$ cat src/rtl/rx_packet_buffer_sched_if.sv
// Bundles the decoder write strobes, processor read strobes, FIFO-bank
// controls and status outputs of the RX packet buffer scheduler.
interface rx_packet_buffer_sched_if #(
  parameter int unsigned NUM_FIFOS = 4,
  parameter int unsigned PTR_W     = 2
);
  logic                 wr_sop;
  logic                 wr_valid;
  logic                 wr_eop;
  logic                 wr_abort;
  logic                 rd_req;
  logic                 rd_pkt_done;
  logic [NUM_FIFOS-1:0] rx_fifo_empty;
  logic [NUM_FIFOS-1:0] irx_fifo_wr_en;
  logic [NUM_FIFOS-1:0] irx_fifo_rd_en;
  logic [NUM_FIFOS-1:0] fifo_flush;
  logic [PTR_W-1:0]     readfifo_write_ptr;
  logic [PTR_W-1:0]     readfifo_read_ptr;
  logic [7:0]           rx_packet_depth;
  logic                 rx_packet_avail;
  logic                 rx_fifo_overflow;
  logic                 rx_fifo_underrun;
  logic                 rx_pkt_discard;

  // Decoder/processor/bank side: drives strobes and empty flags.
  modport master (
    output wr_sop, wr_valid, wr_eop, wr_abort, rd_req, rd_pkt_done, rx_fifo_empty,
    input  irx_fifo_wr_en, irx_fifo_rd_en, fifo_flush, readfifo_write_ptr,
           readfifo_read_ptr, rx_packet_depth, rx_packet_avail, rx_fifo_overflow,
           rx_fifo_underrun, rx_pkt_discard
  );

  // Scheduler side.
  modport slave (
    input  wr_sop, wr_valid, wr_eop, wr_abort, rd_req, rd_pkt_done, rx_fifo_empty,
    output irx_fifo_wr_en, irx_fifo_rd_en, fifo_flush, readfifo_write_ptr,
           readfifo_read_ptr, rx_packet_depth, rx_packet_avail, rx_fifo_overflow,
           rx_fifo_underrun, rx_pkt_discard
  );
endinterface

$ cat src/rtl/rx_packet_buffer_sched.sv
// RX packet buffer scheduler: steers each decoded packet into one whole FIFO
// of the bank, hands committed packets to the processor in order, tracks the
// committed-packet count and flushes aborted or released buffers.
module rx_packet_buffer_sched #(
  parameter int unsigned NUM_FIFOS = 4,
  parameter int unsigned PTR_W     = 2
) (
  input logic                     clk16x,
  input logic                     reset_n,
  rx_packet_buffer_sched_if.slave bus
);
  localparam logic [PTR_W:0] FULL = (PTR_W+1)'(NUM_FIFOS);

  typedef enum logic [1:0] {W_IDLE, W_FILL, W_DROP} wstate_t;

  wstate_t              state, state_nxt;
  logic [PTR_W-1:0]     write_ptr, read_ptr;
  logic [PTR_W:0]       count;
  logic                 count_nz;
  logic                 commit, wr_flush, overflow_nxt;
  logic                 rd_ok, underrun_nxt, release_pkt;
  logic [NUM_FIFOS-1:0] wr_en, rd_en, flush_nxt;
  logic [NUM_FIFOS-1:0] flush_q;
  logic                 discard_q, overflow_q, underrun_q, avail_q;
  logic [7:0]           depth_q;

  assign count_nz = (count != '0);

  // Write FSM next state, combinational write enable and commit/flush decode.
  always_comb begin
    state_nxt    = state;
    wr_en        = '0;
    commit       = 1'b0;
    wr_flush     = 1'b0;
    overflow_nxt = 1'b0;
    case (state)
      W_IDLE: begin
        if (bus.wr_sop) begin
          if (count == FULL) begin
            state_nxt    = W_DROP;
            overflow_nxt = 1'b1;
          end else begin
            state_nxt = W_FILL;
          end
        end
      end
      W_FILL: begin
        wr_en[write_ptr] = bus.wr_valid;
        if (bus.wr_abort) begin
          wr_flush  = 1'b1;
          state_nxt = W_IDLE;
        end else if (bus.wr_eop) begin
          commit    = 1'b1;
          state_nxt = W_IDLE;
        end else if (bus.wr_sop) begin
          // Missing eop: discard the partial packet, restart in the same FIFO.
          wr_flush = 1'b1;
        end
      end
      W_DROP: begin
        if (bus.wr_eop || bus.wr_abort) state_nxt = W_IDLE;
      end
      default: state_nxt = W_IDLE;
    endcase
  end

  // Read-side enable, underrun/release decode and merged flush vector.
  always_comb begin
    rd_en = '0;
    rd_ok = count_nz & ~bus.rx_fifo_empty[read_ptr];
    if (bus.rd_req && rd_ok) rd_en[read_ptr] = 1'b1;
    underrun_nxt = bus.rd_req & ~rd_ok;
    release_pkt  = bus.rd_pkt_done & count_nz;
    flush_nxt = '0;
    if (wr_flush)    flush_nxt[write_ptr] = 1'b1;
    if (release_pkt) flush_nxt[read_ptr]  = 1'b1;
  end

  // Write FSM state register.
  always_ff @(posedge clk16x or negedge reset_n) begin
    if (!reset_n) state <= W_IDLE;
    else          state <= state_nxt;
  end

  // Buffer pointers and committed-packet count.
  always_ff @(posedge clk16x or negedge reset_n) begin
    if (!reset_n) begin
      write_ptr <= '0;
      read_ptr  <= '0;
      count     <= '0;
    end else begin
      if (commit)      write_ptr <= write_ptr + 1'b1;
      if (release_pkt) read_ptr  <= read_ptr + 1'b1;
      case ({commit, release_pkt})
        2'b10:   if (count != FULL) count <= count + 1'b1;
        2'b01:   count <= count - 1'b1;
        default: count <= count;
      endcase
    end
  end

  // Registered status pulses and depth/availability.
  always_ff @(posedge clk16x or negedge reset_n) begin
    if (!reset_n) begin
      flush_q    <= '0;
      discard_q  <= 1'b0;
      overflow_q <= 1'b0;
      underrun_q <= 1'b0;
      depth_q    <= '0;
      avail_q    <= 1'b0;
    end else begin
      flush_q    <= flush_nxt;
      discard_q  <= wr_flush;
      overflow_q <= overflow_nxt;
      underrun_q <= underrun_nxt;
      depth_q    <= 8'(count);
      avail_q    <= count_nz;
    end
  end

  assign bus.irx_fifo_wr_en     = wr_en;
  assign bus.irx_fifo_rd_en     = rd_en;
  assign bus.fifo_flush         = flush_q;
  assign bus.readfifo_write_ptr = write_ptr;
  assign bus.readfifo_read_ptr  = read_ptr;
  assign bus.rx_packet_depth    = depth_q;
  assign bus.rx_packet_avail    = avail_q;
  assign bus.rx_fifo_overflow   = overflow_q;
  assign bus.rx_fifo_underrun   = underrun_q;
  assign bus.rx_pkt_discard     = discard_q;
endmodule

$ cat src/flat_wrapper.sv
// flat-port wrapper written by rule: the top's interface ports become plain ports
module rx_packet_buffer_sched_flat 
#(
  parameter int unsigned NUM_FIFOS = 4,
  parameter int unsigned PTR_W     = 2
)
  (clk16x, reset_n, bus_wr_sop, bus_wr_valid, bus_wr_eop, bus_wr_abort, bus_rd_req, bus_rd_pkt_done, bus_rx_fifo_empty, bus_irx_fifo_wr_en, bus_irx_fifo_rd_en, bus_fifo_flush, bus_readfifo_write_ptr, bus_readfifo_read_ptr, bus_rx_packet_depth, bus_rx_packet_avail, bus_rx_fifo_overflow, bus_rx_fifo_underrun, bus_rx_pkt_discard);
  rx_packet_buffer_sched_if #(.NUM_FIFOS(NUM_FIFOS), .PTR_W(PTR_W)) bus_i ();
  input logic clk16x;
  input logic reset_n;
  input wire logic [$bits(bus_i.wr_sop)-1:0] bus_wr_sop;
  input wire logic [$bits(bus_i.wr_valid)-1:0] bus_wr_valid;
  input wire logic [$bits(bus_i.wr_eop)-1:0] bus_wr_eop;
  input wire logic [$bits(bus_i.wr_abort)-1:0] bus_wr_abort;
  input wire logic [$bits(bus_i.rd_req)-1:0] bus_rd_req;
  input wire logic [$bits(bus_i.rd_pkt_done)-1:0] bus_rd_pkt_done;
  input wire logic [$bits(bus_i.rx_fifo_empty)-1:0] bus_rx_fifo_empty;
  output wire logic [$bits(bus_i.irx_fifo_wr_en)-1:0] bus_irx_fifo_wr_en;
  output wire logic [$bits(bus_i.irx_fifo_rd_en)-1:0] bus_irx_fifo_rd_en;
  output wire logic [$bits(bus_i.fifo_flush)-1:0] bus_fifo_flush;
  output wire logic [$bits(bus_i.readfifo_write_ptr)-1:0] bus_readfifo_write_ptr;
  output wire logic [$bits(bus_i.readfifo_read_ptr)-1:0] bus_readfifo_read_ptr;
  output wire logic [$bits(bus_i.rx_packet_depth)-1:0] bus_rx_packet_depth;
  output wire logic [$bits(bus_i.rx_packet_avail)-1:0] bus_rx_packet_avail;
  output wire logic [$bits(bus_i.rx_fifo_overflow)-1:0] bus_rx_fifo_overflow;
  output wire logic [$bits(bus_i.rx_fifo_underrun)-1:0] bus_rx_fifo_underrun;
  output wire logic [$bits(bus_i.rx_pkt_discard)-1:0] bus_rx_pkt_discard;
  assign bus_i.wr_sop = bus_wr_sop;
  assign bus_i.wr_valid = bus_wr_valid;
  assign bus_i.wr_eop = bus_wr_eop;
  assign bus_i.wr_abort = bus_wr_abort;
  assign bus_i.rd_req = bus_rd_req;
  assign bus_i.rd_pkt_done = bus_rd_pkt_done;
  assign bus_i.rx_fifo_empty = bus_rx_fifo_empty;
  assign bus_irx_fifo_wr_en = bus_i.irx_fifo_wr_en;
  assign bus_irx_fifo_rd_en = bus_i.irx_fifo_rd_en;
  assign bus_fifo_flush = bus_i.fifo_flush;
  assign bus_readfifo_write_ptr = bus_i.readfifo_write_ptr;
  assign bus_readfifo_read_ptr = bus_i.readfifo_read_ptr;
  assign bus_rx_packet_depth = bus_i.rx_packet_depth;
  assign bus_rx_packet_avail = bus_i.rx_packet_avail;
  assign bus_rx_fifo_overflow = bus_i.rx_fifo_overflow;
  assign bus_rx_fifo_underrun = bus_i.rx_fifo_underrun;
  assign bus_rx_pkt_discard = bus_i.rx_pkt_discard;
  rx_packet_buffer_sched #(.NUM_FIFOS(NUM_FIFOS), .PTR_W(PTR_W)) u_core (.clk16x(clk16x), .reset_n(reset_n), .bus(bus_i));
endmodule
$ cat config.mk
export PLATFORM = asap7
export DESIGN_NAME = rx_packet_buffer_sched_flat
export DESIGN_NICKNAME = d
export VERILOG_FILES = /design/src/rtl/rx_packet_buffer_sched_if.sv /design/src/rtl/rx_packet_buffer_sched.sv /design/src/flat_wrapper.sv
export SDC_FILE = /design/constraint.sdc
export NUM_CORES = 1
export LEC_CHECK = 0
export BUFFER_PORTS_ARGS = -buffer_cell BUFx2_ASAP7_75t_R
export CAP_MARGIN = 0
export CORE_MARGIN = 1
export CORE_UTILIZATION = 46
export CORNER = BC
export DETAILED_ROUTE_END_ITERATION = 6
export PLACE_DENSITY = 0.77
export RECOVER_POWER = 100
export SLEW_MARGIN = 5
export SYNTH_ARGS = -nofsm -noshare
export SYNTH_HDL_FRONTEND = slang
export SYNTH_SLANG_ARGS = --single-unit
$ cat constraint.sdc
# times in ps, capacitances in fF
create_clock -name clk16x -period 175 [get_ports clk16x]
set_input_delay 17.5 -clock clk16x [delete_from_list [all_inputs] [get_ports clk16x]]
set_output_delay 17.5 -clock clk16x [all_outputs]
set_load 2 [all_outputs]
$ cat asap7_excerpts/config.mk
# Excerpt of asap7/config.mk
# A value set with ?= is a default, which the design's own settings replace.
export DONT_USE_CELLS          = *x1p*_ASAP7* *xp*_ASAP7*
export DONT_USE_CELLS          += SDF* ICG*
export PLACE_DENSITY ?= 0.60
export MIN_ROUTING_LAYER       ?= M2
export MIN_CLK_ROUTING_LAYER   ?= M4
export MAX_ROUTING_LAYER       ?= M7
$ cat asap7_excerpts/tech.lef
# Excerpt of asap7/lef/asap7_tech_1x_201209.lef
LAYER M1
  TYPE ROUTING ;
  DIRECTION VERTICAL ;
  PITCH 0.036 ;
  WIDTH 0.018 ;
END M1
LAYER M2
  TYPE ROUTING ;
  DIRECTION HORIZONTAL ;
  WIDTH 0.018 ;
  PITCH 0.045 0.036 ;
END M2
LAYER M3
  TYPE ROUTING ;
  DIRECTION VERTICAL ;
  PITCH 0.036 ;
  WIDTH 0.018 ;
END M3
LAYER M4
  TYPE ROUTING ;
  DIRECTION HORIZONTAL ;
  PITCH 0.048 ;
  WIDTH 0.024 ;
END M4
LAYER M5
  TYPE ROUTING ;
  DIRECTION VERTICAL ;
  PITCH 0.048 ;
  WIDTH 0.024 ;
END M5
LAYER M6
  TYPE ROUTING ;
  DIRECTION HORIZONTAL ;
  PITCH 0.064 ;
  WIDTH 0.032 ;
END M6
LAYER M7
  TYPE ROUTING ;
  DIRECTION VERTICAL ;
  PITCH 0.064 ;
  WIDTH 0.032 ;
  TYPE ROUTING ;
  DIRECTION VERTICAL ;
END M7
# Excerpt of asap7/lef/asap7sc7p5t_28_R_1x_220121a.lef
SITE asap7sc7p5t
  CLASS CORE ;
  SIZE 0.054 BY 0.270 ;
END asap7sc7p5t
$ cat asap7_excerpts/setRC.tcl
# Excerpt of asap7/setRC.tcl
# kohm/um and fF/um, for estimates until the routed wires are extracted.
set_layer_rc -layer M2 -resistance 4.62311E-02 -capacitance 1.84542E-01
set_layer_rc -layer M3 -resistance 3.63251E-02 -capacitance 1.53955E-01
set_layer_rc -layer M4 -resistance 2.03083E-02 -capacitance 1.89434E-01
set_layer_rc -layer M5 -resistance 1.93005E-02 -capacitance 1.71593E-01
set_layer_rc -layer M6 -resistance 1.18619E-02 -capacitance 1.76146E-01
set_layer_rc -layer M7 -resistance 1.25311E-02 -capacitance 1.47030E-01
set_wire_rc -signal -resistance 3.23151E-02 -capacitance 1.73323E-01
set_wire_rc -clock -resistance 5.13971E-02 -capacitance 1.44549E-01
$ cat asap7_excerpts/cells.lib
/* Parts of the Liberty data used for synthesis and timing (excerpt, values as in the source).
   Cells: for some kinds of gate, the type with the most instances after synthesis of run 1. Some
   cells of the worst setup path after layout of run 1 are included. Some of that path's arcs have
   their delay table, with only the index points near the path's slews and loads. Where several
   tables fit an arc's edges, the slowest sets its delay; tables that set no delay on this path are
   left out. The other tables are samples, cut to their first index points. Units and nominal
   conditions, the same in each file, are given once. Everything else is left out. */
/* asap7/lib/NLDM/asap7sc7p5t_AO_RVT_FF_nldm_211120.lib.gz */
library (asap7sc7p5t_AO_RVT_FF_nldm_211120) {
  delay_model : table_lookup;
  capacitive_load_unit (1,ff);
  leakage_power_unit : "1pW";
  time_unit : "1ps";
  voltage_unit : "1V";
  nom_temperature : 0;
  nom_voltage : 0.77;
  operating_conditions (PVT_0P77V_0C) {
    process : 1;
    temperature : 0;
    voltage : 0.77;
  }
  lu_table_template (delay_template_7x7_x1) {
    variable_1 : input_net_transition;
    variable_2 : total_output_net_capacitance;
  }
  cell (AOI21x1_ASAP7_75t_R) {
    area : 0.11664;
    pin (Y) {
      direction : output;
      function : "(!A1 * !B) + (!A2 * !B)";
      max_capacitance : 23.04;
      timing () {
        related_pin : "B";
        timing_sense : negative_unate;
        timing_type : combinational;
        when : "(A1 * !A2)";
        cell_rise (delay_template_7x7_x1) {
          index_1 ("5, 10, 20");
          index_2 ("0.36, 0.72, 1.44");
          values ( \
            "6.58224, 7.57425, 9.47029", \
            "8.05003, 9.04459, 10.9626", \
            "10.1169, 11.4443, 13.8547" \
          );
        }
      }
    }
    pin (A1) {
      direction : input;
      capacitance : 1.23979;
    }
    pin (A2) {
      direction : input;
      capacitance : 1.08977;
    }
    pin (B) {
      direction : input;
      capacitance : 1.24162;
    }
  }
}
/* asap7/lib/NLDM/asap7sc7p5t_INVBUF_RVT_FF_nldm_220122.lib.gz */
library (asap7sc7p5t_INVBUF_RVT_FF_nldm_211120) {
  lu_table_template (delay_template_7x7_x1) {
    variable_1 : input_net_transition;
    variable_2 : total_output_net_capacitance;
  }
  cell (BUFx2_ASAP7_75t_R) {
    area : 0.0729;
    leakage_power () {
      value : 86.9786;
    }
    pin (Y) {
      direction : output;
      function : "A";
      max_capacitance : 92.16;
    }
    pin (A) {
      direction : input;
      capacitance : 0.577042;
    }
  }
  cell (BUFx3_ASAP7_75t_R) {
    area : 0.08748;
    pin (Y) {
      direction : output;
      function : "A";
      max_capacitance : 92.16;
      timing () {
        related_pin : "A";
        timing_sense : positive_unate;
        timing_type : combinational;
        cell_rise (delay_template_7x7_x1) {
          index_1 ("10, 20");
          index_2 ("1.44, 2.88");
          values ( \
            "13.1278, 14.7776", \
            "15.8255, 17.495" \
          );
        }
        cell_fall (delay_template_7x7_x1) {
          index_1 ("20, 40");
          index_2 ("1.44, 2.88");
          values ( \
            "16.8735, 18.4813", \
            "21.4569, 23.1935" \
          );
        }
      }
    }
    pin (A) {
      direction : input;
      capacitance : 0.693513;
    }
  }
  cell (INVx1_ASAP7_75t_R) {
    area : 0.04374;
    leakage_power () {
      value : 32.6162;
    }
    pin (Y) {
      direction : output;
      function : "!A";
      max_capacitance : 46.08;
    }
    pin (A) {
      direction : input;
      capacitance : 0.683716;
    }
  }
}
/* asap7/lib/NLDM/asap7sc7p5t_SIMPLE_RVT_FF_nldm_211120.lib.gz */
library (asap7sc7p5t_SIMPLE_RVT_FF_nldm_250407) {
  lu_table_template (delay_template_7x7) {
    variable_1 : input_net_transition;
    variable_2 : total_output_net_capacitance;
  }
  power_lut_template (power_template_7x7) {
    variable_1 : input_transition_time;
    variable_2 : total_output_net_capacitance;
  }
  cell (AND3x1_ASAP7_75t_R) {
    area : 0.08748;
    cell_leakage_power : 64.4823;
    leakage_power () {
      value : 64.4823;
    }
    pin (Y) {
      direction : output;
      function : "(A * B * C)";
      max_capacitance : 46.08;
      internal_power () {
        related_pin : "C";
        rise_power (power_template_7x7) {
          index_1 ("5, 10");
          index_2 ("0.72, 1.44, 2.88");
          values ( \
            "0.362125, 0.371959, 0.383826", \
            "0.351447, 0.361175, 0.373079" \
          );
        }
      }
    }
    pin (A) {
      direction : input;
      capacitance : 0.653322;
    }
    pin (B) {
      direction : input;
      capacitance : 0.612447;
    }
    pin (C) {
      direction : input;
      capacitance : 0.645417;
    }
  }
  cell (AND3x4_ASAP7_75t_R) {
    area : 0.20412;
    pin (Y) {
      direction : output;
      function : "(A * B * C)";
      max_capacitance : 184.32;
      timing () {
        related_pin : "B";
        timing_sense : positive_unate;
        timing_type : combinational;
        cell_rise (delay_template_7x7) {
          index_1 ("5, 10, 20, 40");
          index_2 ("2.88, 5.76");
          values ( \
            "20.2671, 23.2201", \
            "21.4105, 24.361", \
            "23.5079, 26.4497", \
            "26.7587, 29.7602" \
          );
        }
      }
    }
    pin (A) {
      direction : input;
      capacitance : 1.08526;
    }
    pin (B) {
      direction : input;
      capacitance : 1.04071;
    }
    pin (C) {
      direction : input;
      capacitance : 1.07619;
    }
  }
  cell (AND4x1_ASAP7_75t_R) {
    area : 0.10206;
    pin (Y) {
      direction : output;
      function : "(A * B * C * D)";
      max_capacitance : 46.08;
      timing () {
        related_pin : "A";
        timing_sense : positive_unate;
        timing_type : combinational;
        cell_rise (delay_template_7x7) {
          index_1 ("5, 10, 20");
          index_2 ("0.72, 1.44, 2.88");
          values ( \
            "19.0343, 21.9196, 26.763", \
            "20.1919, 23.0759, 27.9072", \
            "22.7831, 25.654, 30.4707" \
          );
        }
      }
    }
    pin (A) {
      direction : input;
      capacitance : 0.65759;
    }
    pin (B) {
      direction : input;
      capacitance : 0.613859;
    }
    pin (C) {
      direction : input;
      capacitance : 0.612111;
    }
    pin (D) {
      direction : input;
      capacitance : 0.630056;
    }
  }
}
/* asap7/lib/NLDM/asap7sc7p5t_SEQ_RVT_FF_nldm_220123.lib */
library (asap7sc7p5t_SEQ_RVT_FF_nldm_220123) {
  lu_table_template (delay_template_7x7) {
    variable_1 : input_net_transition;
    variable_2 : total_output_net_capacitance;
  }
  power_lut_template (passive_power_template_7x1) {
    variable_1 : input_transition_time;
  }
  cell (DFFASRHQNx1_ASAP7_75t_R) {
    area : 0.37908;
    leakage_power () {
      value : 190.671;
    }
    pin (QN) {
      direction : output;
      function : "IQN";
      max_capacitance : 46.08;
      timing () {
        related_pin : "CLK";
        timing_sense : non_unate;
        timing_type : rising_edge;
        cell_fall (delay_template_7x7) {
          index_1 ("20, 40, 80");
          index_2 ("2.88, 5.76");
          values ( \
            "51.0991, 60.73", \
            "55.2367, 64.8754", \
            "60.7485, 70.3828" \
          );
        }
      }
    }
    pin (CLK) {
      direction : input;
      capacitance : 0.503152;
      internal_power () {
        when : "(!D * !RESETN * !SETN * !QN)";
        rise_power (passive_power_template_7x1) {
          index_1 ("5, 10, 20");
          values ( \
            "0.3345, 0.32966, 0.324972" \
          );
        }
      }
    }
    pin (D) {
      direction : input;
      capacitance : 0.623429;
    }
    pin (RESETN) {
      direction : input;
      capacitance : 0.802909;
    }
    pin (SETN) {
      direction : input;
      capacitance : 1.16446;
    }
    ff (IQN,IQNN) {
      clear : "!SETN";
      clocked_on : "CLK";
      next_state : "!D";
      preset : "!RESETN";
    }
  }
}
# --- The excerpt's cells in the synthesized netlist of run 1 ---
synth_cells_by_type:
  columns: ["cell_type", "n", "area_um2"]
  rows:
  - ["INVx1", 24, 1.050]
  - ["DFFASRHQNx1", 20, 7.582]
  - ["AND3x1", 13, 1.137]
  - ["BUFx2", 6, 0.437]
  - ["AND4x1", 2, 0.204]
  - ["AOI21x1", 1, 0.117]
  - ["types not in the excerpt (21)", 44, 4.695]
  - ["all cells", 110, 15.222]

# --- Cell delays on the worst setup path of the routed design of run 1 ---
# With extracted wires. A load is pins plus wire; the timer also models wire resistance, so a delay can differ from the table's value at that load.
layout_launch:
  path_type: "register to output"
  launch_clk_at_ps: 34.4
layout_arcs:
  columns: ["cell_type", "pins", "edge_in_out", "wire_delay_in_ps", "input_transition_ps", "output_load_fF", "arc_delay_ps"]
  rows:
  - ["DFFASRHQNx1", "CLK to QN", "rise to fall", 0.0, 26.3, 2.92, 52.5]
  - ["BUFx3", "A to Y", "fall to fall", 0.1, 27.3, 2.54, 19.8]
  - ["AND3x1", "B to Y", "fall to fall", 0.2, 8.3, 1.44, 13.8]
  - ["AOI21x1", "B to Y", "fall to rise", 0.1, 9.7, 1.19, 10.2]
  - ["AND3x4", "B to Y", "rise to rise", 0.1, 13.2, 3.86, 22.9]
  - ["AND4x1", "A to Y", "rise to rise", 0.6, 12.8, 1.03, 22.1]
  - ["BUFx3", "A to Y", "rise to rise", 0.1, 12.1, 2.40, 14.7]
layout_path_end:
  arrival_ps: 191.9
  required_ps: 157.5
  slack_ps: -34.4

==> results of run 1 <==
==> area by class of cell <==
| class | instances | area (µm²) |
|---|---|---|
| tie | 25 | 1.094 |
| sequential | 20 | 7.582 |
| fill | 183 | 10.95 |
| inverter | 24 | 1.064 |
| clock inverter | 1 | 0.07290 |
| timing repair buffer | 54 | 4.184 |
| clock buffer | 3 | 0.2187 |
| multi-input combinational | 56 | 6.065 |
| tap | 42 | 1.225 |
==> worst register-to-register path, delay by kind of cell, from the launching register on <==
kind | cells | stage delay [ps]
DFF | 1 | 45
buffers and inverters | 1 | 22
and+or+nand+nor | 4 | 71
xor gates and xnor gates | 1 | 20
==> metal layers <==
layer	track usage	wire length (µm)	vias to the layer above
M6	0	0	0
M7	0	0	-
M4	0.01961	31	26
M1	-	-	469
M2	0.1144	84	605
M3	0.1367	148	81
M5	0.04942	30	0
==> synthesized netlist by cell type <==
| master | number | area (µm²) |
|---|---|---|
| AO32x1 | 3 | 0.3499 |
| OA21x2 | 2 | 0.2041 |
| XNOR2x2 | 5 | 0.8019 |
| OR3x1 | 3 | 0.2624 |
| AO33x2 | 1 | 0.1458 |
| AND2x2 | 6 | 0.5249 |
| AO21x2 | 1 | 0.1021 |
| TIELOx1 | 1 | 0.04374 |
| AOI211x1 | 1 | 0.1750 |
| INVx1 | 24 | 1.050 |
| AND4x1 | 2 | 0.2041 |
| NAND2x1 | 3 | 0.2624 |
| BUFx4f | 2 | 0.2333 |
| NAND3x1 | 1 | 0.1604 |
| OA211x2 | 1 | 0.1166 |
| NOR2x1 | 5 | 0.4374 |
| AO21x1 | 2 | 0.1750 |
| AND3x1 | 13 | 1.137 |
| OR5x1 | 1 | 0.1166 |
| BUFx2 | 6 | 0.4374 |
| AOI21x1 | 1 | 0.1166 |
| AOI22x1 | 1 | 0.1458 |
| OR2x2 | 2 | 0.1750 |
| OR4x1 | 1 | 0.1021 |
| TIEHIx1 | 1 | 0.04374 |
| AND4x2 | 1 | 0.1166 |
| DFFASRHQNx1 | 20 | 7.582 |
==> power groups by stage <==
stage               combinational, mW  clock, mW  sequential [mW]
finish                          0.522     0.0825            0.307
global route                    0.543     0.0878            0.311
CTS                             0.522     0.0831            0.307
detailed placement              0.495          0            0.313
global placement                0.491          0            0.311
floorplan                       0.330          0            0.313
==> registers in the layout, summed over array words and instances, names as in the netlist, 2 cells and up <==
signal                         count
u_core.bus.rx_packet_depth         3
u_core.bus.readfifo_write_ptr      2
u_core.bus.readfifo_read_ptr       2
u_core.count                       3
u_core.state                       2
u_core.bus.fifo_flush              4
==> cell families after synthesis <==
kind of cell              share of synthesized area
and+or+nand+nor                              0.2299
xor gates and xnor gates                    0.05268
DFF                                          0.4981
AOI/OAI and AO/OA                            0.1006
other                                      0.005747
buffers and inverters                        0.1130
==> per-stage QoR <==
step	TNS [ps]	total power [mW]	instance area (µm²)	std cells	util
floorplan	0	0.6436	16.23	133	-
global route	-197.3	0.9422	21.51	225	0.6626
detailed placement	0	0.8080	20.31	213	0.6258
global placement	0	0.8017	20.31	213	0.6258
finish	-150.6	0.9114	21.51	225	0.6626
CTS	-136.7	0.9128	21.49	224	0.6622
==> final timing paths <==
path	start	endpoint	slack, ps	cells after the start
worst min register to register	u_core.count[2]$_DFFE_PN0P_	u_core.bus.rx_packet_avail$_DFF_PN0_	45	1
worst min-delay path	bus_wr_sop	u_core.bus.rx_fifo_overflow$_DFF_PN0_	7	3
min in group asynchronous	reset_n	u_core.bus.fifo_flush[1]$_DFF_PN0_	8	4
max in group asynchronous	reset_n	u_core.count[2]$_DFFE_PN0P_	121	5
worst max-delay path	u_core.bus.readfifo_read_ptr[1]$_DFFE_PN0P_	bus_irx_fifo_rd_en[0]	-34	6
worst max register to register	u_core.count[0]$_DFFE_PN0P_	u_core.count[0]$_DFFE_PN0P_	8	6
==> what timing repair did <==
action / CTS / global route
setup endpoints to repair: 8 / 8
setup buffers: 1 / 1
gates resized for setup: 13 / 0
hold buffers: 6 / 0
endpoints found under the hold margin: 22 / 0
pin swaps: 3 / 2
==> metrics.md, run 1 <==
| Metric | Value |
|---|---|
| Initial DRC count | `40` |
| Clock Tree Root | `BUFx2` |
| Maxcap violations | `0` |
| Skew final | `2.457 ps` |
| Critical path type | `reg2out` |
| Final setup margin | `-34.38 ps` |
| Pint | `562.7 µW` |
| Psw | `348.7 µW` |
| WL per Instance | `1.311 µm` |
| Max Clk Rate | `4776 MHz` |
| Power share of the clock group | `0.091` |
| Gpl congestion | `0.4698` |
| ANT cells | `0` |
| Mean Syn Cell Area | `0.1384 µm²` |
| H-tree levels | `1` |
| Final setup fails | `8` |
| Logic pwr share | `0.573` |
| Die ar. | `60.09 µm²` |
| Worst-Skew Late Latency | `34 ps` |
| Initial Util | `0.4690` |
| I/O Buffers | `34` |
| Commonest non-fill, non-tap cell in the layout | `BUFx2` |
| GRT Residual Overflow | `0` |
| Count of buffer and inverter cells on the critical path | `2` |
| Status | `complete, but fails checks` |
| Post-DP HPWL | `229.4 µm` |
| CP arrival | `192 ps` |
| Hold_ws | `6.931 ps` |
| Failing checks | `setup timing` |
| Slew headroom | `0.8385` |
| Fraction of layout cells with a size suffix above 1 | `0.4372` |
| Antenna Violating Nets Remaining | `0` |
| CORE AREA | `32.46 µm²` |
| Critical-path maximum fanout | `5` |
| CTS tree | `done` |
| Sequential element share of the synthesized area | `0.4981` |
| Global-route usage over all layers | `0.06476` |
| Worst Hold Class | `in2reg` |
| Die X | `7.752 µm` |
| VDD IR max | `23.44 mV` |
| Nets | `196` |
| PD cells | `42380 mW/mm²` |
| Max Buffers Root-to-Sink | `2` |
| Clk sinks | `20` |
| Die height | `7.752 µm` |
| Wire length of the first global-routing pass | `486 µm` |
| Worst-margin pin slew | `51.70 ps` |
| Tcrit/Tclk final | `1.196` |
| Drc violations | `0` |
| CP max stage cell | `DFFASRHQNx1` |
| Final worst path period need | `209.4 ps` |
| DR pass1 iterations | `2` |
| Max stage delay on crit path | `52 ps` |
| Vias post-DR | `1181` |
| Cts bufs inserted | `3` |
| Clock-pin slew on the worst setup and hold paths | `26 ps` |
| Distinct cells, synth | `27` |
| Total wire length | `295 µm` |
| Num ports | `40` |
| CP dominant cell by count | `BUFx3` |
| Avg Vias per Cell | `5.249` |
| Area Overhead vs Synth | `41.28%` |
| Register bit total from synthesis | `20` |
| Seq pwr share | `0.337` |
| Final Hold Vio Count | `0` |
| Net Sw Frac | `0.3826` |
| Leakage power | `10.74 nW` |
| Vias in the first global route | `1156` |
| Synth warnings | `1` |
| Required @ worst endpoint | `158 ps` |
| Final Max Tran Viols | `0` |
| Most frequent cells in the layout | `40 x BUFx2, 23 x INVx1, 20 x DFFASRHQNx1, 20 x TIEHIx1, 17 x BUFx3` |
| Critical Path Source Type | `flop` |
| Pin count of the biggest net entering global routing | `17` |
| Setup WS pre-CTS | `2.761 ps` |
| Cell Chain, Critical Path | `BUFx3, AND3x1, AOI21x1, AND3x4, AND4x1, BUFx3` |
| Synthesized area | `15.22 µm²` |
| Worst setup EP type | `output pin` |
| Instance count of the mapped netlist | `110` |
| Unrepaired setup endpoints after global routing | `yes` |
| Rows | `21` |
| CP delay by family, top | `simple AND/OR/NAND/NOR gates` |
(Power assumes the default switching activity.)
==> inputs of run 2 (changes only) <==
--- a/config.mk
+++ b/config.mk
@@ -7,6 +7,7 @@
 export LEC_CHECK = 0
 export BUFFER_PORTS_ARGS = -buffer_cell BUFx2_ASAP7_75t_R
 export CAP_MARGIN = 0
+export CORE_ASPECT_RATIO = 2
 export CORE_MARGIN = 1
 export CORE_UTILIZATION = 46
 export CORNER = BC
==> run 2 against run 1 <==
  * The run still ends with setup timing unresolved
  * Sequential share of layout area shrank 0.38 points
  * Final cell count grew 5.8%
  * Clock skew shrank 0.15 ps
  * Clock-buffer cell count is the same
==> metrics.md, run 2 (same netlist as run 1, synthesis figures left out) <==
| Metric | Value |
|---|---|
| PD cells | `41300 mW/mm²` |
| Count of buffer and inverter cells on the critical path | `2` |
| Avg Vias per Cell | `4.966` |
| Clk sinks | `20` |
| Maxcap violations | `0` |
| Cts bufs inserted | `3` |
| Gpl congestion | `0.5497` |
| Non-filler cells, final | `238` |
| Routed wl M4 | `28 µm` |
| Fraction of layout cells with a size suffix above 1 | `0.4278` |
| Max Buffers Root-to-Sink | `2` |
| Antenna Violating Nets Remaining | `0` |
| Rows | `29` |
| Die X | `6.067 µm` |
| Skew final | `2.302 ps` |
| Required @ worst endpoint | `158 ps` |
| Unrepaired setup endpoints after global routing | `yes` |
| Leakage power | `10.63 nW` |
| VDD IR max | `9.764 mV` |
| Cell Chain, Critical Path | `BUFx3, AND3x1, AOI21x1, AND3x4, AND4x1, BUFx3` |
| Final Hold Vio Count | `0` |
| Pint | `554.4 µW` |
| CP arrival | `188 ps` |
| CP dominant cell by count | `BUFx3` |
| Die ar. | `61.48 µm²` |
| Initial DRC count | `32` |
| H-tree levels | `1` |
| CP delay by family, top | `simple AND/OR/NAND/NOR gates` |
| CP max stage cell | `DFFASRHQNx1` |
| Psw | `343.3 µW` |
| Clock-pin slew on the worst setup and hold paths | `23 ps` |
| Max FFs per register | `4` |
| Final Max Tran Viols | `0` |
| Drc violations | `0` |
| CORE AREA | `31.29 µm²` |
| Setup WS pre-CTS | `0.2919 ps` |
| Worst-margin pin slew | `63.32 ps` |
| Post-DP HPWL | `261.1 µm` |
| Net Sw Frac | `0.3824` |
| DR pass1 iterations | `4` |
| GRT Residual Overflow | `0` |
| Worst setup EP type | `output pin` |
| Wl on M2 | `81 µm` |
| M3 WL | `178 µm` |
| Worst Hold Class | `in2reg` |
| Clock Tree Root | `BUFx2` |
| Final setup fails | `8` |
| Status | `complete, but fails checks` |
| Initial Util | `0.4865` |
| Seq pwr share | `0.342` |
| Num ports | `40` |
| Critical path type | `reg2out` |
| Logic pwr share | `0.579` |
| Failing checks | `setup timing` |
| Total wire length | `305 µm` |
| Wire length of the first global-routing pass | `503 µm` |
| Max Clk Rate | `4863 MHz` |
| Pin count of the biggest net entering global routing | `21` |
| Commonest non-fill, non-tap cell in the layout | `BUFx2` |
| Critical-path maximum fanout | `5` |
| Die height | `10.13 µm` |
| Final worst path period need | `205.6 ps` |
| Tcrit/Tclk final | `1.175` |
| Most frequent cells in the layout | `39 x BUFx2, 23 x INVx1, 20 x DFFASRHQNx1, 20 x TIEHIx1, 16 x BUFx3` |
| Final setup margin | `-30.63 ps` |
| Vias in the first global route | `1211` |
| WL per Instance | `1.282 µm` |
| Slew headroom | `0.8021` |
| Global-route usage over all layers | `0.06455` |
| Area Overhead vs Synth | `42.81%` |
| Worst-Skew Late Latency | `33 ps` |
| Max stage delay on crit path | `52 ps` |
| CTS tree | `done` |
| Critical Path Source Type | `flop` |
| Vias post-DR | `1182` |
| I/O Buffers | `34` |
| Nets | `194` |
| Cells after DPL | `229` |
| ANT cells | `0` |
| Power share of the clock group | `0.080` |
-- run 2: cell types whose count changed in the layout (fill, tap and decap cells not counted), sizes merged --
| cell | previous run | this run |
|---|---|---|
| BUF | 57 | 55 |
| INV | 25 | 24 |
-- run 2: area by class of cell --
type                       count  area, µm²
clock buffer                   3     0.2187
tap                           58      1.691
fill                         187      9.550
timing repair buffer          52      4.024
tie                           25      1.094
multi-input combinational     56      6.065
sequential                    20      7.582
inverter                      24      1.064
-- run 2: power groups by stage --
stage | sequential (mW) | combinational [mW] | clock (mW)
6_report | 0.307 | 0.520 | 0.0714
5_1_grt | 0.311 | 0.540 | 0.0766
4_1_cts | 0.307 | 0.530 | 0.0714
3_5_place_dp | 0.313 | 0.493 | 0
3_3_place_gp | 0.310 | 0.487 | 0
2_1_floorplan | 0.313 | 0.330 | 0
-- run 2: timing repair --
item | in CTS | in global routing
gates resized for setup | 13 | 0
endpoints found under the setup margin | 8 | 9
hold buffers | 3 | 1
pin swaps | 4 | 2
hold endpoints to repair | 22 | 2
setup buffers | 2 | 0
-- run 2: per-stage QoR --
step / hold WS, ps / TNS [ps] / util / instance area, µm² / power (mW)
finish: 8.428 / -129.1 / 0.6948 / 21.74 / 0.8977
global route: 7.639 / -176.6 / 0.6948 / 21.74 / 0.9281
CTS: 1.192 / -118.5 / 0.6952 / 21.75 / 0.9082
detailed placement: 26.46 / 0 / 0.6640 / 20.78 / 0.8054
global placement: 26.39 / 0 / 0.6640 / 20.78 / 0.7969
floorplan: 0.5965 / 0 / - / 16.23 / 0.6436
-- run 2: routing by layer --
layer / vias to the layer above / part of all wire / track usage
M3: 72 / 0.58 / 0.1579
M5: 0 / 0.056 / 0.03114
M1: 464 / - / -
M6: 0 / 0 / 0
M4: 20 / 0.092 / 0.02006
M2: 626 / 0.27 / 0.09836
M7: - / 0 / 0
-- run 2: final timing paths --
kind	start	endpoint	slack, ps	cells after the start
worst max-delay path	u_core.bus.readfifo_read_ptr[1]$_DFFE_PN0P_	bus_irx_fifo_rd_en[0]	-31	6
worst min-delay path	bus_wr_sop	u_core.bus.rx_fifo_overflow$_DFF_PN0_	8	3
worst max register to register	u_core.count[0]$_DFFE_PN0P_	u_core.count[0]$_DFFE_PN0P_	1	6
worst min register to register	u_core.count[2]$_DFFE_PN0P_	u_core.bus.rx_packet_avail$_DFF_PN0_	46	1
max in group asynchronous	reset_n	u_core.bus.rx_pkt_discard$_DFF_PN0_	149	3
min in group asynchronous	reset_n	u_core.count[1]$_DFFE_PN0P_	11	3
-- run 2: worst register-to-register path: stages, from the launching register on --
cell	delay (ps)
DFFASRHQNx1	45
BUFx2	22
NAND3x1	19
AND2x2	27
NAND2x1	12
AND2x2	19
XNOR2x2	20
==> inputs of run 3 (changes only) <==
--- a/config.mk
+++ b/config.mk
@@ -5,13 +5,15 @@
 export SDC_FILE = /design/constraint.sdc
 export NUM_CORES = 1
 export LEC_CHECK = 0
+export ABC_AREA = 1
 export BUFFER_PORTS_ARGS = -buffer_cell BUFx2_ASAP7_75t_R
 export CAP_MARGIN = 0
 export CORE_ASPECT_RATIO = 2
 export CORE_MARGIN = 1
-export CORE_UTILIZATION = 46
+export CORE_UTILIZATION = 47
 export CORNER = BC
 export DETAILED_ROUTE_END_ITERATION = 6
+export MAX_ROUTING_LAYER = M5
 export PLACE_DENSITY = 0.77
 export RECOVER_POWER = 100
 export SLEW_MARGIN = 5
==> run 3 against run 2 <==
  * The run still ends with setup timing unresolved
  * Maximum frequency decreased by 0.78%
  * Largest cell class is now multi-input gates
  * Global-route usage increased by 2.4 points
  * Non-clock buffer count increased by 11
  * Flip-flop and latch count unchanged
  * Synthesized cell count increased by 21%
  * Clock skew increased by 0.31 ps
  * Largest power group unchanged
==> metrics.md, run 3 <==
| Metric | Value |
|---|---|
| Total wire length | `360 µm` |
| Final setup fails | `11` |
| Worst reg-to-reg setup slack | `-4 ps` |
| Initial DRC count | `23` |
| CP arrival | `190 ps` |
| Antenna Violating Nets Remaining | `0` |
| WL per Instance | `1.300 µm` |
| Critical-path maximum fanout | `5` |
| I/O Buffers | `34` |
| Status | `complete, but fails checks` |
| Drc violations | `0` |
| Top cells by area, synth | `DFFASRHQNx1 44%, NOR2x1 9.6%, INVx1 7.6%, NAND2x1 5.0%, AOI21x1 4.0%` |
| Max Clk Rate | `4825 MHz` |
| Commonest non-fill, non-tap cell in the layout | `BUFx2` |
| CTS tree | `done` |
| Die ar. | `66.69 µm²` |
| Area Overhead vs Synth | `44.12%` |
| Ys async rst share | `1.000` |
| Largest family of logic cells by synthesized area | `simple AND/OR/NAND/NOR gates` |
| Dominant synthesized flop cell | `DFFASRHQNx1` |
| Nets | `228` |
| CORE AREA | `35.71 µm²` |
| VDD IR max | `11.47 mV` |
| Final setup margin | `-32.25 ps` |
| Instance count of the mapped netlist | `133` |
| Clk sinks | `20` |
| Skew final | `2.612 ps` |
| Clock-pin slew on the worst setup and hold paths | `26 ps` |
| Final Max Tran Viols | `0` |
| Most common cell in the synthesized netlist | `INVx1` |
| Area share of xor/xnor cells in the synthesized design | `0.03697` |
| Distinct cells, synth | `25` |
| Worst Hold Class | `in2async` |
| Tcrit/Tclk final | `1.184` |
| Num ports | `40` |
| Maxcap violations | `0` |
| Simple logic cell fraction of the synthesized area | `0.2496` |
| Critical Path Source Type | `flop` |
| Max Buffers Root-to-Sink | `2` |
| Initial Util | `0.4859` |
| Sequential element share of the synthesized area | `0.4370` |
| GRT Residual Overflow | `0` |
| Vias in the first global route | `1391` |
| Failing checks | `setup timing` |
| Most frequent cells in the layout | `46 x BUFx2, 29 x INVx1, 20 x DFFASRHQNx1, 20 x TIEHIx1` |
| Cts bufs inserted | `3` |
| Gpl congestion | `0.5150` |
| Die height | `10.59 µm` |
| ANT cells | `0` |
| M3 WL | `219 µm` |
| Routed wl M4 | `17 µm` |
| Worst-Skew Late Latency | `35 ps` |
| Non-filler cells, final | `277` |
| Synthesized area | `17.35 µm²` |
| Cell Chain, Critical Path | `BUFx3, NAND2x1, OA21x2, NAND3x2, NOR2x1, BUFx2` |
| RR Endpoint | `u_core.count[1]$_DFFE_PN0P_` |
| Final Hold Vio Count | `0` |
| Unrepaired setup endpoints after global routing | `yes` |
| Leakage power | `12.08 nW` |
| Complex-gate fraction of the synthesized area | `0.1462` |
| Setup crit end | `bus_irx_fifo_rd_en[3]` |
| Required @ worst endpoint | `158 ps` |
| Max stage delay on crit path | `58 ps` |
| Wire length of the first global-routing pass | `582 µm` |
| Wl on M2 | `97 µm` |
| Top cell type by total area after synthesis | `DFFASRHQNx1` |
| Global-route usage over all layers | `0.08859` |
| CP max stage cell | `DFFASRHQNx1` |
| Post-DP HPWL | `303.4 µm` |
| Top-area cell type share of the netlist area | `0.4370` |
| Count of buffer and inverter cells on the critical path | `2` |
| Die X | `6.296 µm` |
| Synth warnings | `1` |
| H-tree levels | `1` |
| RR Startpoint | `u_core.state[0]$_DFFE_PN0P_` |
| Cell count along the critical path | `6` |
| Max FFs per register | `4` |
| Setup TNS | `-152.5 ps` |
| Commonest cells post-synth | `30 x INVx1, 20 x DFFASRHQNx1, 19 x NOR2x1` |
| Slew headroom | `0.8542` |
| Vias post-DR | `1307` |
| Avg Vias per Cell | `4.718` |
| Register bit total from synthesis | `20` |
| Fraction of layout cells with a size suffix above 1 | `0.4047` |
| Rows | `31` |
| Pin count of the biggest net entering global routing | `13` |
| PD cells | `47390 mW/mm²` |
| Clock Tree Root | `BUFx2` |
| R2R depth | `8` |
| Final worst path period need | `207.3 ps` |
| Worst-margin pin slew | `46.66 ps` |
| Worst setup EP type | `output pin` |
| Worst Setup SP | `u_core.bus.readfifo_read_ptr[0]$_DFFE_PN0P_` |
| Critical path type | `reg2out` |
| Mean Syn Cell Area | `0.1305 µm²` |
| CP delay by family, top | `flip-flops` |
| Cells after DPL | `259` |
| Adder-cell share of the synthesized area | `0.007563` |
| DR top layer | `M5` |
| DR pass1 iterations | `2` |
run 3: cell count changes after synthesis, sizes merged, moves of 4 or more:
cell   previous run  this run
XNOR2             5         0
AND3             13         6
INV              24        31
NOR2              5        21
XOR2              0         4
AOI21             1         6
NAND2             3        11
OAI21             0         4
run 3: through the flow:
step	worst slack, ps	power [mW]	util	instance area (µm²)	hold WS (ps)
finish	-32.25	1.185	0.7003	25.00	1.636
global route	-40.79	1.227	0.7003	25.00	2.005
CTS	-36.22	1.172	0.6901	24.64	1.190
detailed placement	4.518	1.043	0.6541	23.36	27.45
global placement	8.160	1.029	0.6541	23.36	27.26
floorplan	-14.97	0.8359	-	18.36	0.5965
run 3: worst min-delay path by stage:
stage	slack (ps)	from	end	cells past startpoint
after detailed placement	27	reset_n	u_core.bus.rx_pkt_discard$_DFF_PN0_	1
final	2	reset_n	u_core.bus.rx_packet_avail$_DFF_PN0_	3
after global routing	2	reset_n	u_core.bus.rx_packet_avail$_DFF_PN0_	3
after CTS	1	reset_n	u_core.bus.rx_packet_avail$_DFF_PN0_	3
after global placement	27	reset_n	u_core.bus.rx_pkt_discard$_DFF_PN0_	1
after floorplan	0.6	reset_n	u_core.bus.fifo_flush[0]$_DFF_PN0_	0
run 3: cells by family (layout without fill, tap and decap cells):
| logic type | Yosys count | after routing |
|---|---|---|
| flip-flops | 20 | 20 |
| other | 2 | 25 |
| XOR/XNOR | 4 | 4 |
| AO/OA/AOI/OAI | 22 | 22 |
| adder cells (fa/ha/maj) | 1 | 1 |
| AND/OR/NAND/NOR | 45 | 45 |
| buffers and inverters | 39 | 98 |
run 3: layer usage:
layer,vias to the layer above,GRT usage
M3,61,0.1742
M1,533,-
M7,-,-
M6,0,-
M4,29,0.01593
M2,684,0.09494
M5,0,0.03993
run 3: power by group:
part	total [mW]	internal, mW	switching, mW	leakage, nW
sequential	0.331	0.280	0.0513	2.27
clock	0.0824	0.0266	0.0558	0.179
combinational	0.771	0.366	0.406	9.63
total	1.18	0.672	0.513	12.1
run 3: timing repair:
item                                    in CTS  in global routing
hold buffers                                 5                  0
gates cloned                                 0                  0
setup buffers                                6                  4
hold endpoints to repair                    23                  0
gates resized for setup                      2                  7
endpoints found under the setup margin       8                  6
pin swaps                                    1                  7
run 3: cell type report:
cell class,instances,area [µm²]
flip-flops and latches,20,7.582
well taps,62,1.808
fillers,217,10.70
clock buffers,3,0.2187
inverters,31,1.400
multi-input cells,72,7.888
clock inverters,1,0.07290
repair buffers,63,4.943
tie cells,25,1.094
run 3: worst min-delay path: cells and delay by family:
kind | cells | cell delay, ps
buf+inv | 3 | 43
